`src/rtl/alu_pkg.sv`:
```
// Shared definitions for the ALU issue arbiter: ALU control encodings, the
// legality check for a control code, and the arbiter FSM state type.
package alu_pkg;

  localparam int unsigned ALU_ADD = 1;
  localparam int unsigned ALU_SUB = 2;
  localparam int unsigned ALU_AND = 3;
  localparam int unsigned ALU_OR  = 4;
  localparam int unsigned ALU_SRL = 5;
  localparam int unsigned ALU_SLL = 6;

  typedef enum logic [1:0] {
    IDLE,
    EXEC,
    RESP
  } state_e;

  // Only codes ALU_ADD..ALU_SLL produce a defined ALU output.
  function automatic logic alu_ctrl_legal(input int unsigned ctrl);
    return (ctrl >= ALU_ADD) && (ctrl <= ALU_SLL);
  endfunction

endpackage

```
`src/rtl/rr_arbiter.sv`:
```
// Round-robin grant selection. Purely combinational.
//   req      : request vector
//   ptr      : index of the last granted requester
//   grant    : one-hot grant (0 when no request)
//   grant_id : encoded index of the granted requester
//   req_any  : at least one request is present
// The search starts at ptr+1 and wraps, so the last winner has lowest priority.
module rr_arbiter #(
  parameter int unsigned NUM_REQ = 2,
  localparam int unsigned ID_W = (NUM_REQ > 1) ? $clog2(NUM_REQ) : 1
) (
  input  logic [NUM_REQ-1:0] req,
  input  logic [ID_W-1:0]    ptr,
  output logic [NUM_REQ-1:0] grant,
  output logic [ID_W-1:0]    grant_id,
  output logic               req_any
);

  int unsigned idx;
  logic        found;

  assign req_any = |req;

  always_comb begin
    grant    = '0;
    grant_id = '0;
    found    = 1'b0;
    idx      = 0;
    for (int unsigned k = 1; k <= NUM_REQ; k++) begin
      idx = (32'(ptr) + k) % NUM_REQ;
      if (!found && req[idx[ID_W-1:0]]) begin
        found                 = 1'b1;
        grant[idx[ID_W-1:0]]  = 1'b1;
        grant_id              = idx[ID_W-1:0];
      end
    end
  end

endmodule

```
`src/rtl/alu_issue_arbiter.sv`:
```
// Shares one external combinational ALU among NUM_REQ requesters.
//   clk, rst            : clock, asynchronous active-high reset
//   req_valid/req_ready : per-requester handshake (ready is one-hot or zero)
//   req_ctrl/req_a/req_b: packed per-requester ALU control and operands
//   alu_ctrl/alu_data1/alu_data2 : registered operation driven to the ALU
//   alu_result          : ALU output, sampled at the end of EXEC
//   res_valid/res_ready : result handshake
//   res_data/res_id/res_err : result, issuing requester, illegal-ctrl flag
// Sequence per operation: IDLE (accept) -> EXEC (ALU evaluates) -> RESP (hold).
module alu_issue_arbiter
  import alu_pkg::*;
#(
  parameter int unsigned NUM_REQ = 2,
  parameter int unsigned WIDTH   = 32,
  parameter int unsigned CTRL_W  = 4,
  localparam int unsigned ID_W   = $clog2(NUM_REQ)
) (
  input  logic                    clk,
  input  logic                    rst,
  input  logic [NUM_REQ-1:0]      req_valid,
  output logic [NUM_REQ-1:0]      req_ready,
  input  logic [NUM_REQ*CTRL_W-1:0] req_ctrl,
  input  logic [NUM_REQ*WIDTH-1:0]  req_a,
  input  logic [NUM_REQ*WIDTH-1:0]  req_b,
  output logic [CTRL_W-1:0]       alu_ctrl,
  output logic [WIDTH-1:0]        alu_data1,
  output logic [WIDTH-1:0]        alu_data2,
  input  logic [WIDTH-1:0]        alu_result,
  output logic                    res_valid,
  input  logic                    res_ready,
  output logic [WIDTH-1:0]        res_data,
  output logic [ID_W-1:0]         res_id,
  output logic                    res_err
);

  state_e              state_q, state_d;
  logic [ID_W-1:0]     rr_ptr_q;
  logic [CTRL_W-1:0]   op_ctrl_q;
  logic [WIDTH-1:0]    op_a_q, op_b_q;
  logic [ID_W-1:0]     op_id_q;
  logic                res_valid_q, res_err_q;
  logic [WIDTH-1:0]    res_data_q;
  logic [ID_W-1:0]     res_id_q;

  logic [NUM_REQ-1:0]  grant;
  logic [ID_W-1:0]     grant_id;
  logic                req_any;

  rr_arbiter #(
    .NUM_REQ(NUM_REQ)
  ) u_rr_arbiter (
    .req     (req_valid),
    .ptr     (rr_ptr_q),
    .grant   (grant),
    .grant_id(grant_id),
    .req_any (req_any)
  );

  always_comb begin
    state_d   = state_q;
    req_ready = '0;
    case (state_q)
      IDLE: begin
        if (req_any) begin
          req_ready = grant;
          state_d   = EXEC;
        end
      end
      EXEC:    state_d = RESP;
      RESP:    if (res_ready) state_d = IDLE;
      default: state_d = IDLE;
    endcase
  end

  always_ff @(posedge clk or posedge rst) begin
    if (rst) begin
      state_q     <= IDLE;
      rr_ptr_q    <= ID_W'(NUM_REQ - 1);
      op_ctrl_q   <= '0;
      op_a_q      <= '0;
      op_b_q      <= '0;
      op_id_q     <= '0;
      res_valid_q <= 1'b0;
      res_data_q  <= '0;
      res_id_q    <= '0;
      res_err_q   <= 1'b0;
    end else begin
      state_q <= state_d;
      case (state_q)
        IDLE: begin
          if (req_any) begin
            op_ctrl_q <= req_ctrl[grant_id*CTRL_W +: CTRL_W];
            op_a_q    <= req_a[grant_id*WIDTH +: WIDTH];
            op_b_q    <= req_b[grant_id*WIDTH +: WIDTH];
            op_id_q   <= grant_id;
            rr_ptr_q  <= grant_id;
          end
        end
        EXEC: begin
          res_valid_q <= 1'b1;
          res_id_q    <= op_id_q;
          // ALU output is undefined for illegal codes, so it is never forwarded.
          if (alu_ctrl_legal(32'(op_ctrl_q))) begin
            res_data_q <= alu_result;
            res_err_q  <= 1'b0;
          end else begin
            res_data_q <= '0;
            res_err_q  <= 1'b1;
          end
        end
        RESP: begin
          if (res_ready) res_valid_q <= 1'b0;
        end
        default: ;
      endcase
    end
  end

  // Op registers only change on accept, so the ALU inputs stay quiet when idle.
  assign alu_ctrl  = op_ctrl_q;
  assign alu_data1 = op_a_q;
  assign alu_data2 = op_b_q;

  assign res_valid = res_valid_q;
  assign res_data  = res_data_q;
  assign res_id    = res_id_q;
  assign res_err   = res_err_q;

endmodule

```
`config.mk`:
```
export PLATFORM = ihp-sg13g2
export DESIGN_NAME = alu_issue_arbiter
export DESIGN_NICKNAME = d
export VERILOG_FILES = /design/src/rtl/alu_pkg.sv /design/src/rtl/rr_arbiter.sv /design/src/rtl/alu_issue_arbiter.sv
export SDC_FILE = /design/constraint.sdc
export NUM_CORES = 1
export LEC_CHECK = 0
export BUFFER_PORTS_ARGS = -buffer_cell sg13g2_buf_2
export CAP_MARGIN = 15
export CORE_MARGIN = 30
export CORE_UTILIZATION = 23
export DETAILED_ROUTE_END_ITERATION = 16
export PLACE_DENSITY = 0.43
export SYNTH_ARGS = -nofsm -noshare
export SYNTH_HDL_FRONTEND = slang
export SYNTH_SLANG_ARGS = --single-unit
```
`constraint.sdc`:
```
create_clock -name clk -period 2.4 [get_ports clk]
set_input_delay 0.24 -clock clk [delete_from_list [all_inputs] [get_ports clk]]
set_output_delay 0.24 -clock clk [all_outputs]
set_load 0.01 [all_outputs]
```
* Yosys cells after proc, flatten, opt, wreduce, memory -nomap -nowiden
Index checks and enable logic that the tools add are counted.
Cells by class: $add $sub $neg 2, multipliers 0, div/mod/pow operators 0, order comparisons 6, eq/ne operators 4, shift-type cells 3, mux-type cells 22, bitwise operators 1, reductions and logical operators 11
Operators by type and width (number):
- variable part select 64 x 7 -> 32 bit | 2
- two-way mux 32 bit | 1
- two-way mux 2 bit | 6
- two-way mux 1 bit | 11
- variable part select 8 x 4 -> 4 bit | 1
- one-hot mux 2 bit (3 select lines) | 1
- AND reduction 2 bit | 3
- >= comparator 4 x 1 -> 1 bit (second input constant) | 1
- <= comparator 4 x 3 -> 1 bit (second input constant) | 1
- logical AND 1 bit | 4
- less-than comparator 1 x 2 -> 1 bit (second input constant) | 2
- inequality test 2 bit (second input constant) | 2
- adder 1 bit (second input constant) | 2
- demux 1 bit (select 1 bit) | 2
- equality test 2 x 1 -> 1 bit (second input constant) | 1
- equality test 2 bit (second input constant) | 1
- >= comparator 1 bit (second input constant) | 2
- logical NOT 2 bit | 1
- OR 2 bit | 1
- one-hot mux 1 bit (2 select lines) | 1
- nonzero test 2 bit | 1
- OR reduction 2 bit | 1
- logical NOT 1 bit | 1
Word-level totals: register bits after elaboration 107, bits in latches 0, memory bits (writable) 0, ROM bits 0, output and inout port bits 105, logic and storage cells 59, memories kept 0

* Longest topological paths before layout
Gate-level depths: netlist of the first run.
word-level depth 10, depth in mapped cells 7, gate-level depth less buffers 3

* Hierarchy
From an unflattened synthesis of the first run, not the netlist that was laid out.
Unflattened totals: cells, all modules 391, area, all modules 9048.4 um2
By module, submodules not included:
- alu_issue_arbiter | instances 1, cells an instance 385, area an instance 8999.4 um2, seq. area each 5241.8 um2
- rr_arbiter | instances 1, cells an instance 6, area an instance 49.0 um2, seq. area each 0.0 um2

* Worst setup path before layout of the first run
No wires, ideal clock.
path type register to register, start register state_q[1], end register res_data_q[10] (netlist: res_data[10]), library setup time 0.126 ns, arrival 0.781 ns, setup slack 1.493 ns, stages on the path, launching flop included 7, path buffers 3, cells stage by stage dfrbpq_1 nand2b_1 buf_4 or4_1 buf_8 buf_16 o21ai_1
On the way: word-level cells in the longest chain between the ends 1
Ends and longest elaborated chain:
- start, declared | RTL line alu_issue_arbiter.sv:36 | state_e state_q, state_d;
- start signal, assigned | RTL line alu_issue_arbiter.sv:88 | state_q <= state_d;
- equality test 2 x 1 -> 1 bit | RTL line alu_issue_arbiter.sv:89 | case (state_q)
- end signal, assigned | RTL line alu_issue_arbiter.sv:104 | res_data_q <= alu_result;
- end, declared | RTL line alu_issue_arbiter.sv:42 | logic [WIDTH-1:0] res_data_q;
No other way between the ends. A chain may end at the register's enable or synchronous reset.

* Worst setup path in the final report of the first run
start register state_q[1], end output port req_ready[0]
On the way: word-level cells in the longest chain between the ends 2
Ends and longest elaborated chain:
- logical NOT 2 bit | RTL line alu_issue_arbiter.sv:62 | case (state_q)
- two-way mux 2 bit | RTL line alu_issue_arbiter.sv:62
- end, declared | RTL line alu_issue_arbiter.sv:21 | output logic [NUM_REQ-1:0] req_ready,
No other way between the ends.

==> metrics.txt, run 1 <==
Seq/Total Area, Yosys=a little over half; fin crit share=65.35%; worst-path cell chain=nor2_1, and3_1, buf_2; Pre-antenna DRT Iters=5; final setup violation count=0; Synth Register Bits=roughly 110; # port buffers=around 280; unrepaired setup endpoints after global routing=no; clock-pin slew on the worst setup and hold paths=0.03 ns; Rows=between 50 and 60; drt initial violations=around 290; fin util=31.25%; CTS Hold Bufs=0; fin nets=roughly 1100; r2r setup slk=approximately 0.90 ns; setup_tns=0 ns; R2R Path End=alu_data1[27]; top cell type's share of synthesized area=53.60%; number of diodes=0; status=complete, but fails checks; Global Route Usage Sum=about 6.7%; post-synth cell types=24; Synth Area per Inst=~17 um^2; top cells by area, synth=dfrbpq_1 (54%), nand4_1 (14%), o21ai_1 (9.4%), nand3_1 (5.8%), buf_2 (3.2%); HP Class=input pin to flop; crit-path max FO=7; area leader, netlist=dfrbpq_1; Vias=around 5600; GP Congestion=between 0.5 and 0.6; PD cells=603.8 nW/um^2; Tapcells=0; dpl hpwl=30.84 mm; pin count of the biggest net entering global routing=17; grt Metal3 use=between 10 and 15%; clock sinks=between 100 and 150; CTS Buf Count=17; sequential share of power=approximately half; Starting Density=23.27%; Leak=between 1500 and 2000 nW; most frequent cells in the layout=buf_2 (279), nand4_1 (124), buf_1 (117), dfrbpq_1 (107), o21ai_1 (101); crit path DAT=1.33 ns; filler instances=2911; share of layout cells above drive strength 1=32.00%; hold path start=res_ready; Mapped Nets=between 700 and 800; Post-Synthesis Cells=580; Switching Fraction=approximately 30%; max cap viols=0; remaining routing DRC violations=0; Critical Path RT=approximately 2.2 ns; switching power=2.360 mW; Tmin final=approximately 1.6 ns; count of final hold-check violations=0; width of the die=approximately 270 um; reg-to-reg startpoint=state_q[1]; worst hold endpoint=state_q[1]; max-fanout violation count=1; WS Path Type=flop to output pin; Clock Root Buffer=buf_8; worst hold path depth=2; GR Overflow Total=0; Metal2 global-route usage=15.54%; Crit-path slowest cell=nor2_1; GRT busiest layer=Metal2; maximum VDD drop=5405 uV; Slew headroom=approximately 81%; post-cts resize count=0; depth of the most critical reg-to-reg path=6; synthesized cell area=9780 um^2; wire length per cell=39.14 um; fin. max-slew vios=0; routed wl Metal4=around 270 um; CTS tree=done; Metal3 WL=about 17 mm; antenna violations before repair=0; Worst-Skew Late Latency=approximately 0.3 ns; first-pass GRT wire length=about 50 mm; element type at the critical path start=flop; total of warnings raised by yosys=1; failing checks=fanout limit; fmax=roughly 640 MHz; total number of H-tree levels=4; Max Root-Sink Buffers=2; crit-path max cell delay=0.39 ns; Die Ht=approximately 270 um; antenna viol nets, final=0; commonest non-fill, non-tap cell in the layout=buf_2; number of global-route vias before repair=between 6000 and 7000; GR Layer Usage Metal4=0%; Vias/cell=~6; DRT Metal2 WL=~19 mm; Worst Tran Pin Value=approximately 0.48 ns; I/O pins=278; Setup crit end kind=output pin; area delta synth->final=34.32%; internal power=approximately 5.6 mW; Logic pwr share=32.2%; post-CTS setup buffer count=0; final wirelength=around 36 mm; Worst Skew=about 0.0026 ns; Clk pwr share=between 10% and 20%; core box area=roughly 42000 um^2; Die ar.=70870 um^2
-- flip-flops by register name (all words and copies together) (netlist names) --
name and flops:
res_id 1, alu_ctrl 4, op_id_q 1, res_err 1, res_valid 1, alu_data2 32
res_data 32, state_q 2, alu_data1 32, rr_ptr_q 1
-- worst max path at each step --
stage / startpoint / end / slack [ns] / cells past startpoint
global route: state_q[1] / req_ready[0] / 0.64 / 3
floorplan: rst / alu_ctrl[0] / 0.11 / 1
detailed placement: state_q[1] / alu_data1[5] / 0.82 / 6
global placement: state_q[1] / alu_data1[27] / 0.82 / 6
CTS: state_q[1] / req_ready[0] / 0.72 / 3
finish: state_q[1] / req_ready[0] / 0.83 / 3
-- stage by stage --
| stage | hold WS [ns] | setup WS [ns] | cell area, um^2 | instances | power (mW) |
|---|---|---|---|---|---|
| 2_1_floorplan | 0.2870 | 0.1136 | 9780 | 580 | 5.265 |
| 3_3_place_gp | 0.2718 | 0.8208 | 12360 | 906 | 6.485 |
| 3_5_place_dp | 0.2745 | 0.8167 | 12360 | 906 | 6.469 |
| 4_1_cts | 0.07431 | 0.7208 | 13140 | 928 | 8.040 |
| 5_1_grt | 0.06449 | 0.6377 | 13140 | 928 | 8.407 |
| 6_report | 0.09729 | 0.8315 | 13140 | 928 | 7.932 |
-- cell usage after synthesis --
| library cell | count |
|---|---|
| nand4_1 | 124 |
| or2_1 | 1 |
| a21oi_1 | 2 |
| buf_2 | 34 |
| buf_16 | 3 |
| nor2_1 | 2 |
| buf_8 | 4 |
| and2_1 | 7 |
| or4_1 | 1 |
| buf_1 | 22 |
| nor3_1 | 2 |
| buf_4 | 8 |
| nand3_1 | 62 |
| and3_1 | 2 |
| a221oi_1 | 6 |
| a22oi_1 | 6 |
| inv_1 | 43 |
| nor2b_1 | 1 |
| dfrbpq_1 | 107 |
| mux2_1 | 1 |
| nand2b_1 | 5 |
| a21o_1 | 2 |
| o21ai_1 | 101 |
| nand2_1 | 34 |
-- critical path, delay by kind of cell, from the launching register on --
kind	cells	cell delay, ns
DFF	1	0.21
buffers and inverters	1	0.13
and+or+nand+nor	2	0.69
-- per-layer routing --
metal   vias to the layer above  share of wire [%]
Metal1                     2895                  -
Metal2                     2677                 51
Metal3                       68                 48
Metal4                        2               0.74
Metal5                        -              0.014
-- cell type report --
class,count,area (um^2),area share (%)
clock inverters,5,27.22,0.2072
flip-flops and latches,107,5242,39.90
clock buffers,17,749.3,5.704
inverters,43,234.1,1.782
multi-input cells,359,3489,26.56
repair buffers,397,3395,25.84
-- cells by family after synthesis --
logic type / synth area share, %
flip-flops: 53.60
AO/OA/AOI/OAI: 11.37
multiplexers: 0.1855
buffers and inverters: 10.72
AND/OR/NAND/NOR: 24.12
-- power groups by stage --
stage	clock [mW]	sequential, mW	combinational [mW]
6_report	1.55	3.83	2.55
5_1_grt	1.65	3.90	2.86
4_1_cts	1.59	3.84	2.61
3_5_place_dp	0	3.86	2.61
3_3_place_gp	0	3.86	2.62
2_1_floorplan	0	3.97	1.30
Note: power is estimated with default switching activity, not from simulation.
==> run 2, diff against run 1 <==
Settings changed: PLACE_DENSITY 0.43 to 0.41.
Clock period 2.4 ns to 1.5 ns, I/O delays scaled along.
==> run 2 against run 1 <==
  * The run still ends with fanout limit unresolved
  * Global-route usage about the same
  * Hold slack worse by 0.074 ns
  * Via count rose by 0.62%
  * Largest cell class unchanged
==> metrics.txt, run 2 (synthesis gave the netlist of run 1 again) <==
post-cts resize count=0 (unchanged); Setup crit end kind=output pin; fin nets=1136 (+3.5%); area delta synth->final=40.89%; Critical Path RT=1.35 ns (-0.81 ns); crit-path max FO=8 (+1); fin area=13780 um^2 (+4.9%); setup_tns=0 ns (unchanged); crit-path max cell delay=0.22 ns (-0.17 ns); PD cells=933.8 nW/um^2 (+55%); dpl hpwl=30.51 mm (-1.1%); crit path DAT=1.13 ns (-0.20 ns); HP Class=input pin to flop; Vias=5677 (+0.62%); Worst Tran Pin Value=0.2806 ns (-0.1972 ns); CTS tree=done; most frequent cells in the layout=buf_2 (295), nand4_1 (124), dfrbpq_1 (107), buf_1 (106), o21ai_1 (101); Tmin final=between 1 and 1.5 ns; WP buf/inv=2 (+1); max cap viols=0 (unchanged); pin count of the biggest net entering global routing=17 (unchanged); clock sinks=107 (unchanged); CTS Buf Count=17 (unchanged); first-pass GRT wire length=50.35 mm (about the same); Die Ht=266.2 um (unchanged); Leak=1838 nW (-1.2%); Pre-antenna DRT Iters=4 (-1); CP delay by family, top=simple AND/OR/NAND/NOR gates; filler instances=2849 (-2.1%); WS Path Type=flop to output pin; final setup violation count=0 (unchanged); final wirelength=36.57 mm (+0.69%); Tapcells=0 (unchanged); commonest non-fill, non-tap cell in the layout=buf_2; Vias/cell=5.877 (-3.3%); number of global-route vias before repair=6087 (-0.81%); antenna violations before repair=0 (unchanged); count of final hold-check violations=0 (unchanged); fin crit share=between 80% and 90%; core box area=42030 um^2 (unchanged); drt initial violations=245 (-15%); Worst-Skew Late Latency=0.31 ns (about the same); maximum VDD drop=10150 uV (+88%); DP Area=12540 um^2 (+1.5%); failing checks=fanout limit; fin. max-slew vios=0 (unchanged); number of diodes=0 (unchanged); fmax=roughly 780 MHz; GR Overflow Total=0 (unchanged); unrepaired setup endpoints after global routing=no; width of the die=266.2 um (unchanged); Starting Density=23.27% (unchanged); GP Congestion=0.5937 (+0.44%); worst-path cell chain=or2_1, buf_8, nor3_1, buf_2; Crit-path slowest cell=or2_1; Die ar.=70870 um^2 (unchanged); share of layout cells above drive strength 1=33.02% (+1.0 points); wire length per cell=37.86 um (-3.3%); clock-pin slew on the worst setup and hold paths=0.03 ns (about the same); Global Route Usage Sum=6.627% (-0.025 points); total number of H-tree levels=4 (unchanged); element type at the critical path start=flop; Rows=54 (unchanged); max-fanout violation count=1 (unchanged); Slew headroom=88.81% (+7.9 points); remaining routing DRC violations=0 (unchanged); Clock Root Buffer=buf_8; Worst Skew=0.01027 ns (+0.007690 ns); status=complete, but fails checks; Max Root-Sink Buffers=2 (unchanged); # port buffers=277 (unchanged); antenna viol nets, final=0 (unchanged); I/O pins=278 (unchanged)
[run 2: cell count changes in the layout (fill, tap and decap cells not counted)]
cell,previous run,this run
dlygate4sd3_1,0,28
inv_2,0,1
buf_2,279,295
inv_1,48,47
buf_8,1,6
buf_1,117,106
[run 2: worst paths after layout]
path | start | to | slack (ns) | depth (start not counted)
max | state_q[0] | req_ready[1] | 0.22 | 4
min | alu_result[30] | res_data[30] | 0.02 | 3
max reg2reg | state_q[0] | alu_data1[19] | 0.34 | 6
min reg2reg | res_data[20] | res_data[20] | 0.28 | 2
max in group asynchronous | rst | state_q[1] | 0.85 | 4
min in group asynchronous | rst | res_data[7] | 0.16 | 2
[run 2: worst register-to-register path, stage by stage (launching register included)]
cell,delay (ns)
dfrbpq_1,0.20
nor2_1,0.10
buf_2,0.16
buf_1,0.17
buf_1,0.19
nand4_1,0.15
nand3_1,0.07
[run 2: cell type report]
type | instances | area (um^2) | share of cell area (%)
flip-flops and latches | 107 | 5242 | 38.04
repair buffers | 435 | 4035 | 29.29
multi-input cells | 359 | 3489 | 25.32
clock buffers | 17 | 749.3 | 5.438
inverters | 43 | 235.9 | 1.712
clock inverters | 5 | 27.22 | 0.1975
[run 2: routing by layer]
metal	vias to the layer above	wire, um	GRT usage [%]
Metal1	2975	-	-
Metal2	2648	18520	15.26
Metal4	0	187	0
Metal5	-	0	0
Metal3	54	17860	11.59
[run 2: power by group]
group / total, mW / switching [mW] / internal (mW)
logic: 4.24 / 2.47 / 1.77
clock network: 2.49 / 0.879 / 1.61
registers: 6.14 / 0.458 / 5.68
total: 12.9 / 3.80 / 9.06
[run 2: metrics by stage]
stage / hold WS [ns] / total power [mW] / utilization (%) / worst slack, ns / std cells
3_5_place_dp: 0.2760 / 10.45 / 29.85 / 0.3000 / 916
5_1_grt: 0.0009655 / 13.62 / 32.78 / 0.07697 / 966
4_1_cts: 0.002962 / 13.03 / 32.55 / 0.1372 / 960
2_1_floorplan: 0.2310 / 8.408 / - / 0.2054 / 580
6_report: 0.02373 / 12.87 / 32.78 / 0.2172 / 966
3_3_place_gp: 0.2718 / 10.49 / 29.81 / 0.3170 / 914
[run 2: repair_timing]
item	in CTS	in global routing
hold endpoints to repair	22	6
setup buffers	0	0
setup endpoints to repair	0	0
hold buffers	22	6
==> run 3, diff against run 2 <==
Clock period 1.5 ns to 1.65 ns, I/O delays scaled along.
==> run 3 against run 2 <==
  * The flow still finishes with violations (fanout limit)
  * Sequential power is 9.4% lower
  * Cell area is 3.9% lower
  * Critical endpoint is now req_ready[0]
  * Hold slack worse by 0.0084 ns
==> metrics.txt, run 3 (synthesis gave the netlist of run 1 again) <==
max-fanout violation count=1 (unchanged); max cap viols=0 (unchanged); Critical Path RT=1.48 ns (+0.13 ns); element type at the critical path start=flop; fin area=13250 um^2 (-3.9%); fmax=around 790 MHz; first-pass GRT wire length=48.83 mm (-3.0%); reg-to-reg startpoint=state_q[1]; GP Congestion=0.5903 (-0.57%); PD cells=874.0 nW/um^2 (-6.4%); CTS Hold Bufs=0 (-100%); total number of H-tree levels=4 (unchanged); GR Overflow Total=0 (unchanged); WS Path Type=flop to output pin; Worst-Skew Late Latency=0.30 ns (about the same); final wirelength=35.53 mm (-2.9%); filler instances=2867 (+0.63%); Worst Skew=0.004002 ns (-0.006267 ns); fin nets=1109 (-2.4%); dpl hpwl=30.19 mm (-1.1%); Tapcells=0 (unchanged); R2R Path End=alu_data1[11]; crit-path max FO=6 (-2); I/O pins=278 (unchanged); drt initial violations=276 (+13%); Clock Root Buffer=buf_8; status=complete, but fails checks; maximum VDD drop=8356 uV (-18%); area delta synth->final=35.44%; HP Class=input pin to flop; area of the multi-input gates=3489 um^2 (unchanged); crit path to=req_ready[0]; post-CTS setup buffer count=0 (unchanged); post-cts resize count=0 (unchanged); CTS Buf Count=17 (unchanged); clock-pin slew on the worst setup and hold paths=0.03 ns (about the same); Global Route Usage Sum=6.444% (-0.18 points); final setup violation count=0 (unchanged); core box area=42030 um^2 (unchanged); most frequent cells in the layout=buf_2 (289), nand4_1 (124), buf_1 (118), dfrbpq_1 (107), o21ai_1 (101); DP Area=12470 um^2 (-0.61%); setup_tns=0 ns (unchanged); # port buffers=277 (unchanged); depth of the most critical reg-to-reg path=8 (+2); Pre-antenna DRT Iters=4 (unchanged); CP startpoint=state_q[1]; fin util=31.51% (-1.3 points); Die Ht=266.2 um (unchanged); antenna violations before repair=0 (unchanged); Vias=5678 (+0.018%); Starting Density=23.27% (unchanged); Reg area=5242 um^2 (unchanged); count of final hold-check violations=0 (unchanged); unrepaired setup endpoints after global routing=no; wire length per cell=37.84 um (about the same); Worst Tran Pin Value=0.3415 ns (+0.06099 ns); number of diodes=0 (unchanged); Rows=54 (unchanged); crit path DAT=1.09 ns (-0.04 ns); clock sinks=107 (unchanged); pin count of the biggest net entering global routing=17 (unchanged); width of the die=266.2 um (unchanged); share of layout cells above drive strength 1=32.80% (-0.22 points); remaining routing DRC violations=0 (unchanged); r2r setup slk=0.40 ns (+0.06 ns); fin crit share=roughly three quarters; fin. max-slew vios=0 (unchanged); CTS tree=done; Setup crit end kind=output pin; commonest non-fill, non-tap cell in the layout=buf_2; antenna viol nets, final=0 (unchanged); Slew headroom=86.38% (-2.4 points); number of global-route vias before repair=6105 (+0.30%); Die ar.=70870 um^2 (unchanged); Max Root-Sink Buffers=2 (unchanged); Leak=1863 nW (+1.3%); worst hold path depth=2 (-1); Vias/cell=6.047 (+2.9%); failing checks=fanout limit; Tmin final=1.260 ns
[run 3: cell types whose count changed in the layout (fill, tap and decap cells not counted)]
cell           before  now
buf_1             106  118
buf_2             295  289
buf_4               1    0
buf_8               6    2
dlygate4sd3_1      28    0
[run 3: power breakdown]
part,internal [mW],switching (mW)
Sequential,5.17,0.397
Combinational,1.51,2.23
Clock,1.46,0.805
Total,8.14,3.43
[run 3: cell type report]
| class | instances | share of cell area (%) |
|---|---|---|
| flip-flops and latches | 107 | 39.58 |
| repair buffers | 408 | 26.44 |
| multi-input cells | 359 | 26.34 |
| clock buffers | 17 | 5.658 |
| inverters | 43 | 1.781 |
| clock inverters | 5 | 0.2055 |
[run 3: how the worst min path moves through the flow]
stage | start | to
after floorplan | res_ready | state_q[1]
after global placement | res_data[11] | res_data[11]
after detailed placement | res_data[15] | res_data[15]
after CTS | res_ready | state_q[1]
after global routing | res_ready | state_q[1]
final | res_ready | state_q[1]
[run 3: per-stage QoR]
step,hold slack (ns),power [mW],cells,setup WS [ns]
after floorplan,0.2460,7.644,580,0.3404
after global placement,0.2719,9.451,916,0.3880
after detailed placement,0.2745,9.417,917,0.3805
after CTS,0.0003676,11.73,939,0.3629
after global routing,0.01212,12.26,939,0.2835
final,0.01531,11.58,939,0.3904
[run 3: routing by layer]
| metal | routed length, um | share of wire (%) | GRT usage (%) |
|---|---|---|---|
| Metal2 | 16950 | 48 | 14.19 |
| Metal4 | 519 | 1.5 | 0 |
| Metal5 | 0 | 0 | 0 |
| Metal3 | 18050 | 51 | 11.78 |
[run 3: critical path, cell delays in order (launching register included)]
cell	delay [ns]
dfrbpq_1	0.22
nor2_1	0.13
buf_1	0.15
and3_1	0.19
buf_2	0.11
